This design was run with modified .lib files in place of the original ASAP7 PDK's. Gate delays, capacitances and power were changed (see the excerpt below), so these are not the results of the original ASAP7. The PDK's .lef, .gds and wire RC files are unchanged.

**config.mk**
```make
export PLATFORM = asap7
export DESIGN_NAME = sha256_padder
export DESIGN_NICKNAME = d
export VERILOG_FILES = /design/src/rtl/sha256_pkg.sv /design/src/rtl/sha256_padder_tail_mask.sv /design/src/rtl/sha256_padder.sv
export SDC_FILE = /design/constraint.sdc
export NUM_CORES = 1
export LEC_CHECK = 0
export ABC_AREA = 0
export BUFFER_PORTS_ARGS = -buffer_cell BUFx2_ASAP7_75t_R
export CAP_MARGIN = 20
export CORE_ASPECT_RATIO = 2
export CORE_MARGIN = 3
export CORE_UTILIZATION = 59
export CORNER = TC
export CTS_BUF_LIST = BUFx4_ASAP7_75t_R BUFx8_ASAP7_75t_R
export DETAILED_ROUTE_END_ITERATION = 12
export PLACE_DENSITY = 0.82
export SYNTH_ARGS = -nofsm -noshare
export SYNTH_HDL_FRONTEND = slang
export SYNTH_SLANG_ARGS = --single-unit
export TC_NLDM_LIB_FILES = /design/modified/asap7sc7p5t_AO_RVT_TT_nldm_211120.lib /design/modified/asap7sc7p5t_INVBUF_RVT_TT_nldm_220122.lib /design/modified/asap7sc7p5t_OA_RVT_TT_nldm_211120.lib /design/modified/asap7sc7p5t_SIMPLE_RVT_TT_nldm_211120.lib /design/modified/asap7sc7p5t_SEQ_RVT_TT_nldm_220123.lib
```
**constraint.sdc**
```tcl
# times in ps, capacitances in fF
create_clock -name clk -period 600 [get_ports clk]
set_input_delay 60 -clock clk [delete_from_list [all_inputs] [get_ports clk]]
set_output_delay 60 -clock clk [all_outputs]
set_load 2 [all_outputs]
```
**src/rtl/sha256_pkg.sv**
```systemverilog
// Shared SHA-256 definitions: chunk geometry, padding constants and the
// padder state encoding.
package sha256_pkg;

  localparam int BYTES_IN_CHUNK          = 64;
  localparam int WORDS_IN_CHUNK          = 16;
  localparam int MANDATORY_PADDING_BYTES = 9;  // 0x80 byte + 64-bit length
  localparam int MAX_DATA_BYTES_FINAL    = BYTES_IN_CHUNK - MANDATORY_PADDING_BYTES;

  localparam logic [7:0]  PAD_BYTE = 8'h80;
  localparam logic [31:0] PAD_WORD = {PAD_BYTE, 24'h00_0000};

  localparam int LEN_HI_WORD = 14;
  localparam int LEN_LO_WORD = 15;

  // One 512-bit chunk; element i is schedule word W[i] (bits [32*i +: 32]).
  typedef logic [WORDS_IN_CHUNK-1:0][31:0] chunk_t;

  // Padder state encoding.
  localparam logic [1:0] PAD_FILL  = 2'd0;
  localparam logic [1:0] PAD_EMIT  = 2'd1;
  localparam logic [1:0] PAD_EXTRA = 2'd2;

endpackage

```
**src/rtl/sha256_padder_tail_mask.sv**
```systemverilog
// Final-word shaping: keeps the first nbytes bytes of the word (MSB-first),
// places the 0x80 pad byte right after them and zeroes the rest. A full word
// (nbytes == 4) passes through; the pad byte then goes into the next word.
module sha256_padder_tail_mask
  import sha256_pkg::*;
(
  input  logic [31:0] data,
  input  logic [2:0]  nbytes,
  output logic [31:0] word
);

  // Byte mask plus pad-byte insertion selected by the valid byte count.
  always_comb begin
    word = data;
    case (nbytes)
      3'd0:    word = {PAD_BYTE, 24'h00_0000};
      3'd1:    word = {data[31:24], PAD_BYTE, 16'h0000};
      3'd2:    word = {data[31:16], PAD_BYTE, 8'h00};
      3'd3:    word = {data[31:8], PAD_BYTE};
      default: word = data;
    endcase
  end

endmodule

```
**src/rtl/sha256_padder.sv**
```systemverilog
// SHA-256 message padder: packs a stream of 32-bit big-endian words into
// 512-bit chunks and appends the standard padding (0x80, zeros, 64-bit bit
// length), adding an extra chunk when the tail does not fit.
//
// Handshakes: a transfer happens on a rising clk edge where valid and ready
// are both high. The sender holds data/control stable while valid is high
// and ready is low; valid never waits on ready. in_ready is high only in
// FILL; out_valid is high only in EMIT, with out_chunk/out_last held stable
// until accepted.
module sha256_padder
  import sha256_pkg::*;
#(
  parameter int LEN_CNT_W = 61
) (
  input  logic         clk,
  input  logic         rst_n,
  input  logic         in_valid,
  output logic         in_ready,
  input  logic [31:0]  in_data,
  input  logic [2:0]   in_nbytes,
  input  logic         in_last,
  output logic         out_valid,
  input  logic         out_ready,
  output logic [511:0] out_chunk,
  output logic         out_last,
  output logic [1:0]   dbg_state
);

  logic [1:0]           state_q;
  logic [3:0]           idx_q;
  logic [LEN_CNT_W-1:0] cnt_q;
  logic                 pend80_q;
  logic                 need_extra_q;
  logic                 last_flag_q;
  chunk_t               chunk_q;

  logic [LEN_CNT_W-1:0] cnt_sum;
  logic [63:0]          len_sum;
  logic [63:0]          len_cur;
  logic [6:0]           used_bytes;
  logic [31:0]          tail_word;

  sha256_padder_tail_mask u_tail_mask (
    .data   (in_data),
    .nbytes (in_nbytes),
    .word   (tail_word)
  );

  // Byte count including the word being offered, and both bit lengths.
  always_comb begin
    cnt_sum    = cnt_q + LEN_CNT_W'(in_nbytes);
    len_sum    = 64'({cnt_sum, 3'b000});
    len_cur    = 64'({cnt_q, 3'b000});
    used_bytes = {1'b0, idx_q, 2'b00} + 7'(in_nbytes);
  end

  // Padder state machine and chunk buffer.
  always_ff @(posedge clk or negedge rst_n) begin
    if (!rst_n) begin
      state_q      <= PAD_FILL;
      idx_q        <= '0;
      cnt_q        <= '0;
      pend80_q     <= 1'b0;
      need_extra_q <= 1'b0;
      last_flag_q  <= 1'b0;
      chunk_q      <= '0;
    end else begin
      case (state_q)
        PAD_FILL: begin
          if (in_valid) begin
            cnt_q <= cnt_sum;
            if (!in_last) begin
              chunk_q[idx_q] <= in_data;
              idx_q          <= idx_q + 4'd1;
              if (idx_q == 4'd15) begin
                state_q     <= PAD_EMIT;
                last_flag_q <= 1'b0;
              end
            end else begin
              for (int i = 0; i < WORDS_IN_CHUNK; i++) begin
                if (i > int'(idx_q)) chunk_q[i] <= '0;
              end
              chunk_q[idx_q] <= tail_word;
              // A full last word pushes the pad byte into the next word.
              if (in_nbytes == 3'd4 && idx_q != 4'd15)
                chunk_q[idx_q + 4'd1] <= PAD_WORD;
              if (used_bytes <= 7'(MAX_DATA_BYTES_FINAL)) begin
                chunk_q[LEN_HI_WORD] <= len_sum[63:32];
                chunk_q[LEN_LO_WORD] <= len_sum[31:0];
                last_flag_q          <= 1'b1;
                need_extra_q         <= 1'b0;
              end else begin
                last_flag_q  <= 1'b0;
                need_extra_q <= 1'b1;
                // Only a completely full chunk leaves no room for 0x80.
                pend80_q     <= (used_bytes == 7'(BYTES_IN_CHUNK));
              end
              state_q <= PAD_EMIT;
            end
          end
        end

        PAD_EMIT: begin
          if (out_ready) begin
            if (need_extra_q) begin
              state_q <= PAD_EXTRA;
            end else begin
              state_q     <= PAD_FILL;
              idx_q       <= '0;
              chunk_q     <= '0;
              last_flag_q <= 1'b0;
              if (last_flag_q) begin
                cnt_q    <= '0;
                pend80_q <= 1'b0;
              end
            end
          end
        end

        PAD_EXTRA: begin
          chunk_q              <= '0;
          chunk_q[0]           <= pend80_q ? PAD_WORD : 32'h0000_0000;
          chunk_q[LEN_HI_WORD] <= len_cur[63:32];
          chunk_q[LEN_LO_WORD] <= len_cur[31:0];
          need_extra_q         <= 1'b0;
          last_flag_q          <= 1'b1;
          state_q              <= PAD_EMIT;
        end

        default: state_q <= PAD_FILL;
      endcase
    end
  end

  // Handshake and data outputs decoded straight from registered state.
  always_comb begin
    in_ready  = (state_q == PAD_FILL);
    out_valid = (state_q == PAD_EMIT);
    out_chunk = chunk_q;
    out_last  = last_flag_q;
    dbg_state = state_q;
  end

endmodule

```
**asap7_excerpts/config.mk**
```make
# Some lines of asap7/config.mk
# A value set with ?= is a default, which the design's own settings replace.
export DONT_USE_CELLS          = *x1p*_ASAP7* *xp*_ASAP7*
export DONT_USE_CELLS          += SDF* ICG*
export IO_PLACER_H             ?= M4
export IO_PLACER_V             ?= M5
export MIN_ROUTING_LAYER       ?= M2
export MIN_CLK_ROUTING_LAYER   ?= M4
export MAX_ROUTING_LAYER       ?= M7
```
**asap7_excerpts/tech.lef**
```lef
# Some lines of asap7/lef/asap7_tech_1x_201209.lef
LAYER M1
  TYPE ROUTING ;
  DIRECTION VERTICAL ;
  PITCH 0.036 ;
  WIDTH 0.018 ;
END M1
LAYER M2
  TYPE ROUTING ;
  DIRECTION HORIZONTAL ;
  WIDTH 0.018 ;
  PITCH 0.045 0.036 ;
END M2
LAYER M3
  TYPE ROUTING ;
  DIRECTION VERTICAL ;
  PITCH 0.036 ;
  WIDTH 0.018 ;
END M3
LAYER M4
  TYPE ROUTING ;
  DIRECTION HORIZONTAL ;
  PITCH 0.048 ;
  WIDTH 0.024 ;
END M4
LAYER M5
  TYPE ROUTING ;
  DIRECTION VERTICAL ;
  PITCH 0.048 ;
  WIDTH 0.024 ;
END M5
LAYER M6
  TYPE ROUTING ;
  DIRECTION HORIZONTAL ;
  PITCH 0.064 ;
  WIDTH 0.032 ;
END M6
LAYER M7
  TYPE ROUTING ;
  DIRECTION VERTICAL ;
  PITCH 0.064 ;
  WIDTH 0.032 ;
  TYPE ROUTING ;
  DIRECTION VERTICAL ;
END M7
# Some lines of asap7/lef/asap7sc7p5t_28_R_1x_220121a.lef
SITE asap7sc7p5t
  CLASS CORE ;
  SIZE 0.054 BY 0.270 ;
END asap7sc7p5t
```
**asap7_excerpts/setRC.tcl**
```tcl
# Some lines of asap7/setRC.tcl
# kohm/um and fF/um, for estimates until the routed wires are extracted.
set_layer_rc -layer M2 -resistance 4.62311E-02 -capacitance 1.84542E-01
set_layer_rc -layer M3 -resistance 3.63251E-02 -capacitance 1.53955E-01
set_layer_rc -layer M4 -resistance 2.03083E-02 -capacitance 1.89434E-01
set_layer_rc -layer M5 -resistance 1.93005E-02 -capacitance 1.71593E-01
set_layer_rc -layer M6 -resistance 1.18619E-02 -capacitance 1.76146E-01
set_layer_rc -layer M7 -resistance 1.25311E-02 -capacitance 1.47030E-01
set_wire_rc -signal -resistance 3.23151E-02 -capacitance 1.73323E-01
set_wire_rc -clock -resistance 5.13971E-02 -capacitance 1.44549E-01
```
**asap7_excerpts/modified/cells.lib**
```liberty
/* Modified .lib (not the original ASAP7 values) */
/* An excerpt, not the whole library; the values are the modified ones that the flow read. Cells:
   for some kinds of gate, the type with the most instances after synthesis of run 1. It also covers
   part of the worst setup path after synthesis of run 1. Some of that path's arcs have their delay
   table, with only the index points near the path's slews and loads. Of an arc's conditions, only
   those that set its delay on the path are kept. The other tables are samples, cut to their first
   index points. Units and nominal conditions, the same in each file, are given once. Other cells,
   attributes and tables are omitted. */
/* /design/modified/asap7sc7p5t_AO_RVT_TT_nldm_211120.lib (modified) */
library (asap7sc7p5t_AO_RVT_TT_nldm_211120) {
  delay_model : table_lookup;
  capacitive_load_unit (1,ff);
  leakage_power_unit : "1pW";
  time_unit : "1ps";
  voltage_unit : "1V";
  nom_voltage : 0.7;
  lu_table_template (delay_template_7x7_x1) {
    variable_1 : input_net_transition;
    variable_2 : total_output_net_capacitance;
  }
  cell (AO32x1_ASAP7_75t_R) {
    area : 0.11664;
    leakage_power () {
      value : 55.9056;
    }
    pin (Y) {
      direction : output;
      function : "(A1 * A2 * A3) + (B1 * B2)";
    }
    pin (A1) {
      direction : input;
      capacitance : 0.422015;
    }
    pin (A2) {
      direction : input;
      capacitance : 0.350172;
    }
    pin (A3) {
      direction : input;
      capacitance : 0.390875;
    }
    pin (B1) {
      direction : input;
      capacitance : 0.372163;
    }
    pin (B2) {
      direction : input;
      capacitance : 0.336952;
    }
  }
  cell (AOI21x1_ASAP7_75t_R) {
    area : 0.11664;
    pin (Y) {
      direction : output;
      function : "(!A1 * !B) + (!A2 * !B)";
      timing () {
        related_pin : "B";
        timing_sense : negative_unate;
        timing_type : combinational;
        when : "(A1 * !A2)";
        cell_rise (delay_template_7x7_x1) {
          index_1 ("10, 20");
          index_2 ("0.36, 0.72");
          values ( \
            "10.4077, 11.8716", \
            "13.2079, 15.0294" \
          );
        }
      }
    }
    pin (A1) {
      direction : input;
      capacitance : 0.934517;
    }
    pin (A2) {
      direction : input;
      capacitance : 0.809163;
    }
    pin (B) {
      direction : input;
      capacitance : 0.952871;
    }
  }
}
/* /design/modified/asap7sc7p5t_INVBUF_RVT_TT_nldm_220122.lib (modified) */
library (asap7sc7p5t_INVBUF_RVT_TT_nldm_211120) {
  lu_table_template (delay_template_7x7_x1) {
    variable_1 : input_net_transition;
    variable_2 : total_output_net_capacitance;
  }
  power_lut_template (power_template_7x7_x1) {
    variable_1 : input_transition_time;
    variable_2 : total_output_net_capacitance;
  }
  cell (BUFx2_ASAP7_75t_R) {
    area : 0.0729;
    leakage_power () {
      value : 106.412;
    }
    pin (Y) {
      direction : output;
      function : "A";
      timing () {
        related_pin : "A";
        timing_sense : positive_unate;
        timing_type : combinational;
        cell_rise (delay_template_7x7_x1) {
          index_1 ("5, 10");
          index_2 ("1.44, 2.88, 5.76");
          values ( \
            "19.1958, 22.9541, 29.7265", \
            "21.2108, 24.8901, 31.7866" \
          );
        }
      }
    }
    pin (A) {
      direction : input;
      capacitance : 0.390024;
    }
  }
  cell (INVx1_ASAP7_75t_R) {
    area : 0.04374;
    leakage_power () {
      value : 32.7416;
    }
    pin (Y) {
      direction : output;
      function : "!A";
      timing () {
        related_pin : "A";
        timing_sense : negative_unate;
        timing_type : combinational;
        cell_rise (delay_template_7x7_x1) {
          index_1 ("20, 40, 80");
          index_2 ("1.44, 2.88, 5.76");
          values ( \
            "19.2384, 26.6674, 40.8965", \
            "26.0802, 35.5775, 50.352", \
            "35.4354, 48.8133, 68.4427" \
          );
        }
      }
      internal_power () {
        related_pin : "A";
        rise_power (power_template_7x7_x1) {
          index_1 ("5, 10, 20");
          index_2 ("0.72, 1.44");
          values ( \
            "0.121576, 0.124757", \
            "0.116237, 0.119238", \
            "0.114365, 0.116262" \
          );
        }
      }
    }
    pin (A) {
      direction : input;
      capacitance : 0.632327;
    }
  }
}
/* /design/modified/asap7sc7p5t_OA_RVT_TT_nldm_211120.lib (modified) */
library (asap7sc7p5t_OA_RVT_TT_nldm_211120) {
  lu_table_template (delay_template_7x7_x1) {
    variable_1 : input_net_transition;
    variable_2 : total_output_net_capacitance;
  }
  power_lut_template (power_template_7x7_x1) {
    variable_1 : input_transition_time;
    variable_2 : total_output_net_capacitance;
  }
  cell (OA211x2_ASAP7_75t_R) {
    area : 0.11664;
    pin (Y) {
      direction : output;
      function : "(A1 * B * C) + (A2 * B * C)";
      timing () {
        related_pin : "A2";
        timing_sense : positive_unate;
        timing_type : combinational;
        cell_fall (delay_template_7x7_x1) {
          index_1 ("10, 20");
          index_2 ("1.44, 2.88");
          values ( \
            "39.4644, 44.2147", \
            "42.9522, 47.6972" \
          );
        }
      }
    }
    pin (A1) {
      direction : input;
      capacitance : 0.453926;
    }
    pin (A2) {
      direction : input;
      capacitance : 0.480724;
    }
    pin (B) {
      direction : input;
      capacitance : 0.366245;
    }
    pin (C) {
      direction : input;
      capacitance : 0.376142;
    }
  }
  cell (OAI22x1_ASAP7_75t_R) {
    area : 0.1458;
    leakage_power () {
      value : 138.996;
    }
    pin (Y) {
      direction : output;
      function : "(!A1 * !A2) + (!B1 * !B2)";
      internal_power () {
        related_pin : "B2";
        when : "(!A1 * A2 * !B1)";
        rise_power (power_template_7x7_x1) {
          index_1 ("5, 10");
          index_2 ("0.72, 1.44");
          values ( \
            "0.35225, 0.353019", \
            "0.346673, 0.346808" \
          );
        }
      }
    }
    pin (A1) {
      direction : input;
      capacitance : 0.995351;
    }
    pin (A2) {
      direction : input;
      capacitance : 1.12363;
    }
    pin (B1) {
      direction : input;
      capacitance : 0.910236;
    }
    pin (B2) {
      direction : input;
      capacitance : 1.04326;
    }
  }
}
/* /design/modified/asap7sc7p5t_SIMPLE_RVT_TT_nldm_211120.lib (modified) */
library (asap7sc7p5t_SIMPLE_RVT_TT_nldm_211120) {
  lu_table_template (delay_template_7x7_x1) {
    variable_1 : input_net_transition;
    variable_2 : total_output_net_capacitance;
  }
  cell (AND2x2_ASAP7_75t_R) {
    area : 0.08748;
    leakage_power () {
      value : 109.344;
    }
    pin (Y) {
      direction : output;
      function : "(A * B)";
      timing () {
        related_pin : "A";
        timing_sense : positive_unate;
        timing_type : combinational;
        cell_rise (delay_template_7x7_x1) {
          index_1 ("10, 20, 40");
          index_2 ("1.44, 2.88");
          values ( \
            "26.2643, 30.8095", \
            "29.2015, 33.7389", \
            "34.0308, 38.6441" \
          );
        }
      }
    }
    pin (A) {
      direction : input;
      capacitance : 0.405994;
    }
    pin (B) {
      direction : input;
      capacitance : 0.44211;
    }
  }
  cell (FAx1_ASAP7_75t_R) {
    area : 0.20412;
    leakage_power () {
      value : 89.1194;
    }
    pin (CON) {
      direction : output;
      function : "(!A * !B) + (!A * !CI) + (!B * !CI)";
      timing () {
        related_pin : "CI";
        timing_sense : negative_unate;
        timing_type : combinational;
        when : "(A * !B)";
        cell_fall (delay_template_7x7_x1) {
          index_1 ("10, 20");
          index_2 ("1.44, 2.88, 5.76");
          values ( \
            "29.299, 41.5576, 65.8654", \
            "33.8707, 46.2675, 70.4323" \
          );
        }
      }
    }
    pin (SN) {
      direction : output;
      function : "(A * B * !CI) + (A * !B * CI) + (!A * B * CI) + (!A * !B * !CI)";
    }
    pin (A) {
      direction : input;
      capacitance : 1.77215;
    }
    pin (B) {
      direction : input;
      capacitance : 1.93681;
    }
    pin (CI) {
      direction : input;
      capacitance : 1.44963;
    }
  }
  cell (NAND2x1_ASAP7_75t_R) {
    area : 0.08748;
    leakage_power () {
      value : 56.566;
    }
    pin (Y) {
      direction : output;
      function : "(!A) + (!B)";
      timing () {
        related_pin : "A";
        timing_sense : negative_unate;
        timing_type : combinational;
        cell_rise (delay_template_7x7_x1) {
          index_1 ("5, 10, 20");
          index_2 ("0.72, 1.44, 2.88");
          values ( \
            "9.13185, 11.7403, 16.8281", \
            "10.6414, 13.3355, 18.4063", \
            "13.8606, 16.504, 21.6375" \
          );
        }
      }
    }
    pin (A) {
      direction : input;
      capacitance : 0.851557;
    }
    pin (B) {
      direction : input;
      capacitance : 0.851685;
    }
  }
  cell (NOR2x1_ASAP7_75t_R) {
    area : 0.08748;
    leakage_power () {
      value : 41.852;
    }
    pin (Y) {
      direction : output;
      function : "(!A * !B)";
      timing () {
        related_pin : "A";
        timing_sense : negative_unate;
        timing_type : combinational;
        cell_rise (delay_template_7x7_x1) {
          index_1 ("5, 10");
          index_2 ("0.72, 1.44, 2.88");
          values ( \
            "9.97086, 12.985, 18.923", \
            "11.5862, 14.6242, 20.593" \
          );
        }
      }
    }
    pin (A) {
      direction : input;
      capacitance : 0.89121;
    }
    pin (B) {
      direction : input;
      capacitance : 0.90529;
    }
  }
  cell (OR3x1_ASAP7_75t_R) {
    area : 0.08748;
    leakage_power () {
      value : 75.0777;
    }
    pin (Y) {
      direction : output;
      function : "(A) + (B) + (C)";
      timing () {
        related_pin : "C";
        timing_sense : positive_unate;
        timing_type : combinational;
        cell_fall (delay_template_7x7_x1) {
          index_1 ("20, 40, 80");
          index_2 ("1.44, 2.88");
          values ( \
            "37.1871, 43.5275", \
            "41.171, 47.5553", \
            "46.9862, 53.5921" \
          );
        }
      }
    }
    pin (A) {
      direction : input;
      capacitance : 0.467292;
    }
    pin (B) {
      direction : input;
      capacitance : 0.436919;
    }
    pin (C) {
      direction : input;
      capacitance : 0.437145;
    }
  }
  cell (TIEHIx1_ASAP7_75t_R) {
    area : 0.04374;
    leakage_power () {
      value : 0.508563;
    }
    pin (H) {
      direction : output;
      function : "1";
    }
  }
  cell (XNOR2x2_ASAP7_75t_R) {
    area : 0.16038;
    leakage_power () {
      value : 160.845;
    }
    pin (Y) {
      direction : output;
      function : "(A * B) + (!A * !B)";
      timing () {
        related_pin : "B";
        timing_sense : positive_unate;
        timing_type : combinational;
        when : "A";
        cell_fall (delay_template_7x7_x1) {
          index_1 ("10, 20");
          index_2 ("1.44, 2.88");
          values ( \
            "24.1059, 27.2929", \
            "26.2432, 29.4357" \
          );
        }
      }
    }
    pin (A) {
      direction : input;
      capacitance : 0.972655;
    }
    pin (B) {
      direction : input;
      capacitance : 0.940348;
    }
  }
}
/* /design/modified/asap7sc7p5t_SEQ_RVT_TT_nldm_220123.lib (modified) */
library (asap7sc7p5t_SEQ_RVT_TT_nldm_220123) {
  lu_table_template (delay_template_7x7) {
    variable_1 : input_net_transition;
    variable_2 : total_output_net_capacitance;
  }
  power_lut_template (passive_power_template_7x1) {
    variable_1 : input_transition_time;
  }
  cell (DFFASRHQNx1_ASAP7_75t_R) {
    area : 0.37908;
    leakage_power () {
      value : 129.85;
    }
    pin (QN) {
      direction : output;
      function : "IQN";
      timing () {
        related_pin : "CLK";
        timing_sense : non_unate;
        timing_type : rising_edge;
        cell_fall (delay_template_7x7) {
          index_1 ("5, 10");
          index_2 ("1.44, 2.88");
          values ( \
            "81.3862, 94.1025", \
            "83.8011, 96.5236" \
          );
        }
      }
    }
    pin (CLK) {
      direction : input;
      capacitance : 0.472157;
      internal_power () {
        when : "(!D * !RESETN * !SETN * !QN)";
        rise_power (passive_power_template_7x1) {
          index_1 ("5, 10, 20");
          values ( \
            "0.202931, 0.200722, 0.197013" \
          );
        }
      }
    }
    pin (D) {
      direction : input;
      capacitance : 0.572913;
    }
    pin (RESETN) {
      direction : input;
      capacitance : 0.754586;
    }
    pin (SETN) {
      direction : input;
      capacitance : 1.10104;
    }
    ff (IQN,IQNN) {
      clear : "!SETN";
      clocked_on : "CLK";
      next_state : "!D";
      preset : "!RESETN";
    }
  }
}
```
(results with the modified .lib)
# The excerpt's cells in the synthesized netlist of run 1
synth_cells_by_type:
  columns: ["lib_cell", "count", "area_um2"]
  rows:
  - ["INVx1", 592, 25.894]
  - ["DFFASRHQNx1", 582, 220.625]
  - ["OAI22x1", 407, 59.341]
  - ["BUFx2", 279, 20.339]
  - ["AO32x1", 103, 12.014]
  - ["NAND2x1", 77, 6.736]
  - ["AND2x2", 49, 4.287]
  - ["OR3x1", 45, 3.937]
  - ["XNOR2x2", 43, 6.896]
  - ["AOI21x1", 28, 3.266]
  - ["OA211x2", 24, 2.799]
  - ["NOR2x1", 17, 1.487]
  - ["FAx1", 1, 0.204]
  - ["TIEHIx1", 1, 0.044]
  - ["other types (25)", 448, 48.930]
  - ["total", 2696, 416.798]

# Worst setup path after synthesis of run 1, arc by arc
# No wires, ideal clock.
synth_path_start:
  path_kind: "flip-flop to flip-flop"
  launch_clk_at_ps: 0.0
synth_arcs:
  columns: ["lib_cell", "arc", "edge_in_out", "in_slew_ps", "load_cap_fF", "cell_delay_ps", "t_out_ps"]
  rows:
  - ["DFFASRHQNx1", "CLK to QN", "rise to fall", 0.0, 2.41, 87.6, 87.6]
  - ["INVx1", "A to Y", "fall to rise", 48.7, 1.80, 30.7, 118.2]
  - ["AND2x2", "A to Y", "rise to rise", 35.5, 1.45, 33.0, 151.2]
  - ["FAx1", "CI to CON", "rise to fall", 15.6, 1.89, 35.8, 187.0]
  - ["MAJx2", "C to Y", "fall to fall", 61.4, 2.74, 64.7, 251.7]
  - ["OR3x1", "C to Y", "fall to fall", 24.9, 2.16, 41.3, 293.0]
  - ["OR4x1", "D to Y", "fall to fall", 23.3, 0.84, 43.6, 336.6]
  - ["XNOR2x2", "B to Y", "fall to fall", 15.9, 1.60, 25.7, 362.3]
  - ["OA211x2", "A2 to Y", "fall to fall", 11.1, 0.95, 38.2, 400.6]
  - ["AOI21x1", "B to Y", "fall to rise", 16.7, 0.57, 13.3, 413.8]
synth_path_end:
  arrival_ps: 413.8
  required_time_ps: 562.8
  path_slack_ps: 148.9

(results with the modified .lib)
==> results.sh, run 1 <==
export IMPL_cts_clk_slew_worst_paths_ps=15
export IMPL_layout_drive_gt1_share_pct=27.45
export IMPL_drtAntennaViolNets=0
export IMPL_clk_latency_ps=102
export IMPL_ys_ff_latch=582
export IMPL_seqPwrFrac_pct=26.4
export IMPL_numCtsBuffers=80
export IMPL_outcome="completed"
export IMPL_io_pins=557
export IMPL_grt_pass1_vias=27770
export IMPL_rows=138
export IMPL_fin_skew_ps=5.743
export IMPL_path_max_fanout=28
export IMPL_stdcell_area_sq_um=497.1
export IMPL_fin_nets=3758
export IMPL_cts_hold_fix_buffers=14
export IMPL_crit_type="flop to flop"
export IMPL_setup_viol=0
export IMPL_firstDrtPassIters=4
export IMPL_dieArea_sq_mm=0.001081
export IMPL_grt_first_pass_wirelength_microns=19670
export IMPL_areaGrowthSynthToFinish_pct=19.27
export IMPL_power_switching_mw=1.472
export IMPL_vias_per_cell=8.223
export IMPL_peakVddDrop_mv=2.962
export IMPL_rsz0062_at_grt="no"
export IMPL_worstMarginPinSlew_ps=251.6
export IMPL_p_clk_share_pct=28.7
export IMPL_cts_setup_buffers=0
export IMPL_whs_ps=11.03
export IMPL_ys_warn_count=1
export IMPL_setup_tns_ps=0
export IMPL_syn_area_sq_um=416.8
export IMPL_cp_start_kind="flop"
export IMPL_grt_ovfl_total=0
export IMPL_core_sq_um=698.2
export IMPL_wl_microns=14210
export IMPL_drc_errors=0
export IMPL_groute_usage_overall_pct=15.12
export IMPL_syn_avg_cell_area_sq_um=0.1546
export IMPL_finalHoldViolations=0
export IMPL_leakage_nw=228.9
export IMPL_synthArstFlopShare_pct=100.0
export IMPL_fmax_mhz=1874
export IMPL_n_antenna_cell=0
export IMPL_end_kind="flop"
export IMPL_synth_flop_cell="DFFASRHQNx1"
export IMPL_powerDensity_mw_per_mm2=6076
export IMPL_slew_viol_final=0
export IMPL_wl_per_cell_microns=3.515
export IMPL_fp_dieW_microns=24.79
export IMPL_place_area_sq_um=477.0
export IMPL_grt_max_degree=74
export IMPL_min_period_ps=533.6
export IMPL_cts_num_sinks=582
export IMPL_cp_required_ps=666
export IMPL_cts_htree_levels=3
export IMPL_slew_headroom_pct=21.37
export IMPL_yosysSeqAreaShare_pct=52.93
export IMPL_clk_path_buf_depth=3
export IMPL_synthesis_instances=2696
export IMPL_dpl_hpwl_microns=10850
export IMPL_cap_violations=0
export IMPL_dieHeight_microns=43.59
export IMPL_fillers=3441
export IMPL_cts_tree="done"
export IMPL_internal_power_mw=1.548
export IMPL_yosys_cell_types_count=39
export IMPL_port_buffers=556
export IMPL_gp_congestion=0.6429
export IMPL_p_comb_share_pct=44.9
export IMPL_switching_share_pct=48.73
export IMPL_cp_data_arrival_time_ps=599
export IMPL_num_vias=33250
export IMPL_hold_path_class="input port to flop"
export IMPL_initial_core_util_pct=59.70
export IMPL_drt_iter0_markers=1120
export IMPL_period_share_pct=88.94
export IMPL_cts_root_buffer="BUFx8"
cell usage in the layout, fill, tap and decap left out, types with 43 or more instances in the layout:
cell           n
BUFx3         77
OR3x1         45
BUFx8         84
AO21x1        95
AND3x1        46
XNOR2x2       43
OAI21x1       45
INVx1        592
AND2x2        49
OAI22x1      407
AO32x1       103
DFFASRHQNx1  582
OA21x2        55
NAND2x1       77
BUFx2        571
TIEHIx1      582
cells in the mapped netlist, drive strengths merged (8+ instances only):
cell type / n / area, sq um
INV: 593 / 25.95
OR2: 16 / 1.400
AOI21: 28 / 3.266
AO222: 9 / 1.575
AND3: 46 / 4.024
NOR2: 17 / 1.487
OR4: 41 / 4.184
OA21: 55 / 5.613
AND4: 8 / 0.8165
OR3: 45 / 3.937
AO21: 95 / 8.311
OAI21: 45 / 5.249
NAND2: 77 / 6.736
DFFASRHQN: 582 / 220.6
BUF: 310 / 23.23
AO22: 11 / 1.443
OA211: 24 / 2.799
AO32: 103 / 12.01
OA222: 19 / 3.324
OAI22: 407 / 59.34
AND2: 49 / 4.287
OR5: 25 / 2.916
OA22: 10 / 1.458
XNOR2: 46 / 7.421
power groups by stage:
stage	clock [mW]	combinational, mW	sequential [mW]
after detailed placement	0	1.34	0.806
after global placement	0	1.33	0.805
after global routing	0.899	1.40	0.802
after floorplan	0	1.00	0.770
final	0.866	1.36	0.797
after CTS	0.860	1.34	0.794
per-layer routing:
layer	wire length [microns]	vias up	track usage, %
M5	722	22	4.702
M1	-	10540	-
M7	17	-	0.1533
M2	3604	17990	29.68
M4	2897	595	8.399
M3	6951	4094	31.24
M6	16	6	0.02821
sequential cells by signal, summed over array words and instances, names as in the netlist:
name          cells
cnt_q            61
out_last          1
need_extra_q      1
dbg_state         2
pend80_q          1
idx_q             4
out_chunk       512
worst max-delay path, cell delays in order (launching register included):
cell and delay [ps]:
DFFASRHQNx1 131, AO21x1 43, OA21x2 51, NAND2x1 69, BUFx3 47, NAND2x1 11
OA21x2 77, OAI22x1 42
cells by family after synthesis:
logic type      count (synthesis)  share of synthesized area (%)
fa+ha+maj                       2                        0.08046
xor+xnor                       53                          2.050
simple gates                  336                          7.598
compound gates                819                          25.53
other cells                     1                        0.01049
buf+inv                       903                          11.80
flops                         582                          52.93
layout make-up:
cell class | instances | area (sq um) | share of cell area (%)
inverters | 593 | 25.95 | 5.221
tie cells | 582 | 25.46 | 5.121
clock buffers | 114 | 17.61 | 3.543
clock inverters | 18 | 1.123 | 0.2258
flip-flops and latches | 582 | 220.6 | 44.38
multi-input cells | 1210 | 147.0 | 29.56
well taps | 276 | 8.048 | 1.619
repair buffers | 668 | 51.34 | 10.33
final timing paths:
check	slack [ps]	startpoint	to	cells past startpoint
max	66	dbg_state[1]	out_chunk[380]	7
min	11	in_data[14]	out_chunk[14]	3
max reg2reg	66	dbg_state[1]	out_chunk[380]	7
min reg2reg	78	out_chunk[489]	out_chunk[489]	1
max in group asynchronous	484	rst_n	out_chunk[439]	4
min in group asynchronous	21	rst_n	out_chunk[466]	4
stage by stage:
step	instances	total power, mW	util, %	setup slack, ps
2_1_floorplan	3277	1.772	-	148.9
3_3_place_gp	3894	2.135	68.32	92.83
3_5_place_dp	3894	2.143	68.32	86.70
4_1_cts	4040	2.996	71.17	78.88
5_1_grt	4043	3.099	71.20	60.21
6_report	4043	3.021	71.20	66.35
No activity file was read; power rests on OpenSTA's default activity.
==> run 2, diff against run 1 <==
--- a/config.mk
+++ b/config.mk
@@ -10,12 +10,13 @@
 export CAP_MARGIN = 20
 export CORE_ASPECT_RATIO = 2
 export CORE_MARGIN = 3
-export CORE_UTILIZATION = 59
+export CORE_UTILIZATION = 58
 export CORNER = TC
-export CTS_BUF_LIST = BUFx4_ASAP7_75t_R BUFx8_ASAP7_75t_R
 export DETAILED_ROUTE_END_ITERATION = 12
-export PLACE_DENSITY = 0.82
+export PLACE_DENSITY = 0.81
 export SYNTH_ARGS = -nofsm -noshare
 export SYNTH_HDL_FRONTEND = slang
+export SYNTH_HIERARCHICAL = 1
+export SYNTH_MINIMUM_KEEP_SIZE = 0
 export SYNTH_SLANG_ARGS = --single-unit
 export TC_NLDM_LIB_FILES = /design/modified/asap7sc7p5t_AO_RVT_TT_nldm_211120.lib /design/modified/asap7sc7p5t_INVBUF_RVT_TT_nldm_220122.lib /design/modified/asap7sc7p5t_OA_RVT_TT_nldm_211120.lib /design/modified/asap7sc7p5t_SIMPLE_RVT_TT_nldm_211120.lib /design/modified/asap7sc7p5t_SEQ_RVT_TT_nldm_220123.lib
(results with the modified .lib)
==> run 2 against run 1 <==
Effect of this change: critical endpoint is now out_chunk[359]; design area is essentially flat; register-to-register slack barely moved; sequential power up 4.9%; die area up 5.7%; flip-flop and latch count did not move; critical path depth down 2; clock-buffer cell count fell by 62; cell count is 0.89% higher; via count up 4.1%; global-route usage fell by 0.41 points; highest routed layer is now M6; largest power group unchanged; setup slack better by 0.16 ps; routed wire length increased by 3.6%; the flow now finishes with violations (max-slew violations).
==> results.sh, run 2 <==
export IMPL_syn_area_sq_um=438.8
export IMPL_cp_required_ps=670
export IMPL_switching_share_pct=48.39
export IMPL_fmax_mhz=1874
export IMPL_fin_cells=4079
export IMPL_cts_setup_buffers=0
export IMPL_synth_flop_cell="DFFASRHQNx1"
export IMPL_cts_tree="done"
export IMPL_violations="max-slew violations"
export IMPL_yosys_area_top_type_share_pct=50.28
export IMPL_io_pins=557
export IMPL_synthArstFlopShare_pct=100.0
export IMPL_drtAntennaViolNets=0
export IMPL_syn_avg_cell_area_sq_um=0.1439
export IMPL_largest_reg_flops=512
export IMPL_peakVddDrop_mv=3.912
export IMPL_num_vias=34610
export IMPL_wl_per_cell_microns=3.610
export IMPL_internal_power_mw=1.585
export IMPL_wl_microns=14730
export IMPL_areaGrowthSynthToFinish_pct=13.23
export IMPL_cap_violations=0
export IMPL_fin_nets=3807
export IMPL_final_cell_mix="INVx1, DFFASRHQNx1, TIEHIx1"
export IMPL_clk_latency_ps=102
export IMPL_ys_warn_count=33
export IMPL_vias_per_cell=8.484
export IMPL_grt_pass1_vias=28830
export IMPL_fillers=3884
export IMPL_period_share_pct=88.91
export IMPL_fin_skew_ps=10.20
export IMPL_use_m3_pct=30.96
export IMPL_rsz0062_at_grt="no"
export IMPL_powerDensity_mw_per_mm2=6183
export IMPL_core_sq_um=748.5
export IMPL_setup_viol=0
export IMPL_wirelength_m2_microns=3785
export IMPL_dieHeight_microns=44.90
export IMPL_leakage_nw=221.5
export IMPL_dpl_hpwl_microns=11000
export IMPL_grt_first_pass_wirelength_microns=20290
export IMPL_worstMarginPinSlew_ps=332.1
export IMPL_layout_drive_gt1_share_pct=26.50
export IMPL_p_comb_share_pct=46.4
export IMPL_seq_area_sq_um=220.6
export IMPL_slew_headroom_pct=-3.794
export IMPL_drc_errors=0
export IMPL_use_m4_pct=7.709
export IMPL_dieArea_sq_mm=0.001143
export IMPL_firstDrtPassIters=7
export IMPL_multi_input_area_sq_um=152.5
export IMPL_path_max_fanout=32
export IMPL_rows=143
export IMPL_outcome="complete, but fails checks"
export IMPL_groute_usage_overall_pct=14.70
export IMPL_ys_ff_latch=582
export IMPL_n_antenna_cell=0
export IMPL_crit_type="flop to flop"
export IMPL_min_period_ps=533.5
export IMPL_yosys_cell_types_count=40
export IMPL_busiest_layer="M3"
export IMPL_power_switching_mw=1.487
export IMPL_setup_tns_ps=0
export IMPL_clk_path_buf_depth=3
export IMPL_fp_dieW_microns=25.45
export IMPL_drt_iter0_markers=1476
export IMPL_grtUsagem2_pct=28.41
export IMPL_port_buffers=556
export IMPL_cts_htree_levels=2
export IMPL_power_mw=3.072
export IMPL_initial_core_util_pct=58.62
export IMPL_cts_root_buffer="BUFx8"
export IMPL_p_clk_share_pct=26.4
export IMPL_final_common_cell="INVx1"
export IMPL_cts_clk_slew_worst_paths_ps=18
export IMPL_slew_viol_final=46
export IMPL_grt_ovfl_total=0
export IMPL_cp_start_kind="flop"
export IMPL_gp_congestion=0.6777
export IMPL_synthesis_instances=3050
export IMPL_synth_top_area_cell="DFFASRHQNx1"
export IMPL_synth_top_cells_by_count="INVx1, DFFASRHQNx1, BUFx2"
export IMPL_cts_num_sinks=582
export IMPL_yosysSeqAreaShare_pct=50.28
export IMPL_grt_max_degree=105
export IMPL_finalHoldViolations=0
export IMPL_end_kind="flop"
export IMPL_yosysMostFrequentCell="INVx1"
export IMPL_hold_path_class="input port to flop"
export IMPL_cts_hold_fix_buffers=3
export IMPL_wl_m4_microns=2832
export IMPL_yosys_top_cells_area="DFFASRHQNx1, BUFx2, AO32x1"
export IMPL_numCtsBuffers=36
export IMPL_cp_data_arrival_time_ps=604
export IMPL_dp_cells=4010
export IMPL_route_m3_wl_microns=7255
export IMPL_seqPwrFrac_pct=27.2
export IMPL_r2r_slack_ps=67
==> run 2: cell families after synthesis <==
| kind of cell | Yosys count | synth area share (%) |
|---|---|---|
| buffers and inverters | 1133 | 14.94 |
| adders and majority gates | 2 | 0.07643 |
| other | 1 | 0.009969 |
| DFF | 582 | 50.28 |
| and+or+nand+nor | 419 | 8.972 |
| xor gates and xnor gates | 46 | 1.681 |
| AOI/OAI and AO/OA | 867 | 24.04 |
==> run 2: layout make-up <==
class                      count  share of cell area [%]
sequential                   582                   44.41
clock inverter                13                  0.2377
inverter                     596                   5.247
timing repair buffer         634                   9.808
tie                          582                   5.124
tap                          286                   1.679
multi-input combinational   1334                   30.70
clock buffer                  52                   2.794
==> run 2: final timing paths <==
kind,from,to,depth (start not counted)
hold reg to reg,out_chunk[486],out_chunk[486],1
min in group asynchronous,rst_n,out_chunk[107],4
max in group asynchronous,rst_n,out_chunk[495],4
setup reg to reg,dbg_state[1],out_chunk[359],5
setup / recovery,dbg_state[1],out_chunk[359],5
hold / removal,out_ready,dbg_state[1],3
==> run 2: power by group through the flow <==
stage	logic, mW	clock network (mW)	registers [mW]
2_1_floorplan	1.10	0	0.795
3_5_place_dp	1.41	0	0.846
3_3_place_gp	1.39	0	0.844
5_1_grt	1.47	0.837	0.842
6_report	1.42	0.812	0.836
4_1_cts	1.41	0.806	0.833
==> run 2: critical path, cell delays in order (launching register included) <==
cell and delay [ps]:
DFFASRHQNx1 131, XNOR2x2 43, AND2x2 58, NOR2x1 59
OAI22x1 124, AO32x1 62
==> run 2: stage by stage <==
stage	cell area (sq um)	util, %	setup WS, ps	hold WS (ps)
global route	496.8	66.38	66.94	2.333
floorplan	464.2	-	114.5	30.37
CTS	496.7	66.37	91.32	1.796
finish	496.8	66.38	66.51	8.670
detailed placement	481.4	64.31	89.28	67.69
global placement	480.7	64.22	93.88	67.50
==> run 2: routing by layer <==
metal  vias up  share of wire, %
M1       11040                 -
M2       18900                26
M3        4155                49
M4         506                19
M5           6               5.7
M6           0             0.034
M7           -                 0
==> run 3, diff against run 2 <==
--- a/config.mk
+++ b/config.mk
@@ -10,10 +10,12 @@
 export CAP_MARGIN = 20
 export CORE_ASPECT_RATIO = 2
 export CORE_MARGIN = 3
-export CORE_UTILIZATION = 58
+export CORE_UTILIZATION = 59
 export CORNER = TC
+export CTS_BUF_LIST = BUFx8_ASAP7_75t_R
 export DETAILED_ROUTE_END_ITERATION = 12
-export PLACE_DENSITY = 0.81
+export MAX_ROUTING_LAYER = M5
+export PLACE_DENSITY = 0.82
 export SYNTH_ARGS = -nofsm -noshare
 export SYNTH_HDL_FRONTEND = slang
 export SYNTH_HIERARCHICAL = 1
(results with the modified .lib)
==> run 3 against run 2 <==
Effect of this change: the run now ends clean; critical path depth increased by 2; clock power up 16%; clock-buffer cell count grew 62; critical path type unchanged.
==> results.sh, run 3 (synthesis gave the netlist of run 2 again) <==
export IMPL_io_pins=557
export IMPL_setup_tns_ps=0
export IMPL_path_max_fanout=125
export IMPL_period_share_pct=87.43
export IMPL_fin_skew_ps=7.757
export IMPL_dpl_hpwl_microns=10910
export IMPL_cts_clk_slew_worst_paths_ps=17
export IMPL_worst_path_most_repeated_cell="NAND2x1"
export IMPL_dr_max_layer_used="M5"
export IMPL_fin_nets=3857
export IMPL_drtAntennaViolNets=0
export IMPL_final_util_pct=68.77
export IMPL_peakVddDrop_mv=4.449
export IMPL_powerDensity_mw_per_mm2=6341
export IMPL_hold_path_class="input port to flop"
export IMPL_dieArea_sq_mm=0.001127
export IMPL_cap_violations=0
export IMPL_fp_dieW_microns=25.28
export IMPL_firstDrtPassIters=5
export IMPL_final_common_cell="INVx1"
export IMPL_finalHoldViolations=0
export IMPL_cts_root_buffer="BUFx8"
export IMPL_seq_area_sq_um=220.6
export IMPL_drt_iter0_markers=1272
export IMPL_slew_viol_final=0
export IMPL_worst_slack_ps=75.44
export IMPL_worstMarginPinSlew_ps=288.9
export IMPL_cts_setup_buffers=0
export IMPL_cp_required_ps=691
export IMPL_wirelength_m2_microns=3827
export IMPL_outcome="completed"
export IMPL_final_cell_mix="INVx1, DFFASRHQNx1, TIEHIx1"
export IMPL_p_clk_share_pct=29.6
export IMPL_slew_headroom_pct=9.706
export IMPL_switching_share_pct=46.59
export IMPL_slowest_stage="NAND2x1"
export IMPL_grt_max_degree=131
export IMPL_cp_start_kind="flop"
export IMPL_n_antenna_cell=0
export IMPL_p_comb_share_pct=44.2
export IMPL_rsz0062_at_grt="no"
export IMPL_fin_cells=4150
export IMPL_grt_first_pass_wirelength_microns=20440
export IMPL_gp_congestion=0.7487
export IMPL_port_buffers=556
export IMPL_dp_cells=4011
export IMPL_vias_per_cell=8.417
export IMPL_grt_pass1_vias=29270
export IMPL_wl_microns=14610
export IMPL_end_kind="flop"
export IMPL_groute_usage_overall_pct=19.42
export IMPL_seqPwrFrac_pct=26.2
export IMPL_core_sq_um=731.9
export IMPL_setup_viol=0
export IMPL_route_m3_wl_microns=7165
export IMPL_cts_num_sinks=582
export IMPL_cts_htree_levels=3
export IMPL_clk_latency_ps=104
export IMPL_fmax_mhz=1906
export IMPL_power_switching_mw=1.487
export IMPL_multi_input_area_sq_um=152.5
export IMPL_path_cells="BUFx3, XNOR2x2, BUFx6f, NAND2x1, OA222x2, NAND2x1, OA21x2"
export IMPL_areaGrowthSynthToFinish_pct=14.70
export IMPL_numCtsBuffers=79
export IMPL_dieHeight_microns=44.56
export IMPL_crit_type="flop to flop"
export IMPL_fillers=3701
export IMPL_initial_core_util_pct=59.95
export IMPL_grt_ovfl_total=0
export IMPL_wl_per_cell_microns=3.520
export IMPL_largest_reg_flops=512
export IMPL_cp_data_arrival_time_ps=616
export IMPL_min_period_ps=524.6
export IMPL_layout_drive_gt1_share_pct=27.92
export IMPL_wl_m4_microns=2868
export IMPL_internal_power_mw=1.704
export IMPL_leakage_nw=226.3
export IMPL_num_vias=34930
export IMPL_cts_hold_fix_buffers=6
export IMPL_rows=141
export IMPL_slowest_delay_ps=115
export IMPL_cts_tree="done"
export IMPL_clk_path_buf_depth=3
export IMPL_drc_errors=0
export IMPL_preCtsSetupSlack_ps=88.61
==> run 3: cell count changes in the layout (fill, tap and decap cells not counted), sizes merged <==
cell | previous run | this run
BUF | 686 | 755
INV | 608 | 615
CKINVDC | 1 | 0
==> run 3: final timing paths <==
kind                                 from  slack [ps]             end  cells after the start
setup / recovery             dbg_state[0]          75  out_chunk[497]                      7
hold / removal                in_data[12]          11  out_chunk[460]                      4
setup reg to reg             dbg_state[0]          75  out_chunk[497]                      7
hold reg to reg            out_chunk[460]          75  out_chunk[460]                      1
max in group asynchronous           rst_n         488  out_chunk[102]                      4
min in group asynchronous           rst_n          14       cnt_q[23]                      4
==> run 3: cell type report <==
class | count | area share (%)
multi-input cells | 1334 | 30.31
clock buffers | 114 | 3.963
repair buffers | 641 | 9.775
tie cells | 582 | 5.058
inverters | 596 | 5.180
clock inverters | 19 | 0.2434
well taps | 282 | 1.634
flip-flops and latches | 582 | 43.84
==> run 3: metrics by stage <==
| step | hold WS, ps | cell area (sq um) | power (mW) |
|---|---|---|---|
| 2_1_floorplan | 30.37 | 464.2 | 1.897 |
| 3_3_place_gp | 67.69 | 481.6 | 2.227 |
| 3_5_place_dp | 68.63 | 481.6 | 2.239 |
| 4_1_cts | 3.354 | 503.3 | 3.171 |
| 5_1_grt | 6.708 | 503.3 | 3.284 |
| 6_report | 11.25 | 503.3 | 3.191 |
==> run 3: power groups by stage <==
stage,logic (mW),clock network (mW),registers [mW]
2_1_floorplan,1.10,0,0.795
3_3_place_gp,1.39,0,0.842
3_5_place_dp,1.39,0,0.845
4_1_cts,1.40,0.941,0.832
5_1_grt,1.46,0.980,0.841
6_report,1.41,0.945,0.835
==> run 3: per-layer routing <==
| layer | vias up | GRT usage (%) |
|---|---|---|
| M1 | 11160 | - |
| M3 | 4305 | 30.88 |
| M5 | 0 | 4.632 |
| M4 | 540 | 7.435 |
| M7 | - | - |
| M2 | 18920 | 30.09 |
| M6 | 0 | - |
==> run 3: worst max-delay path, delay by kind of cell (launching register included) <==
family / cells / cell delay, ps
buffers and inverters: 2 / 77
AO/OA/AOI/OAI: 2 / 95
flip-flops: 1 / 97
XOR/XNOR: 1 / 40
AND/OR/NAND/NOR: 2 / 124
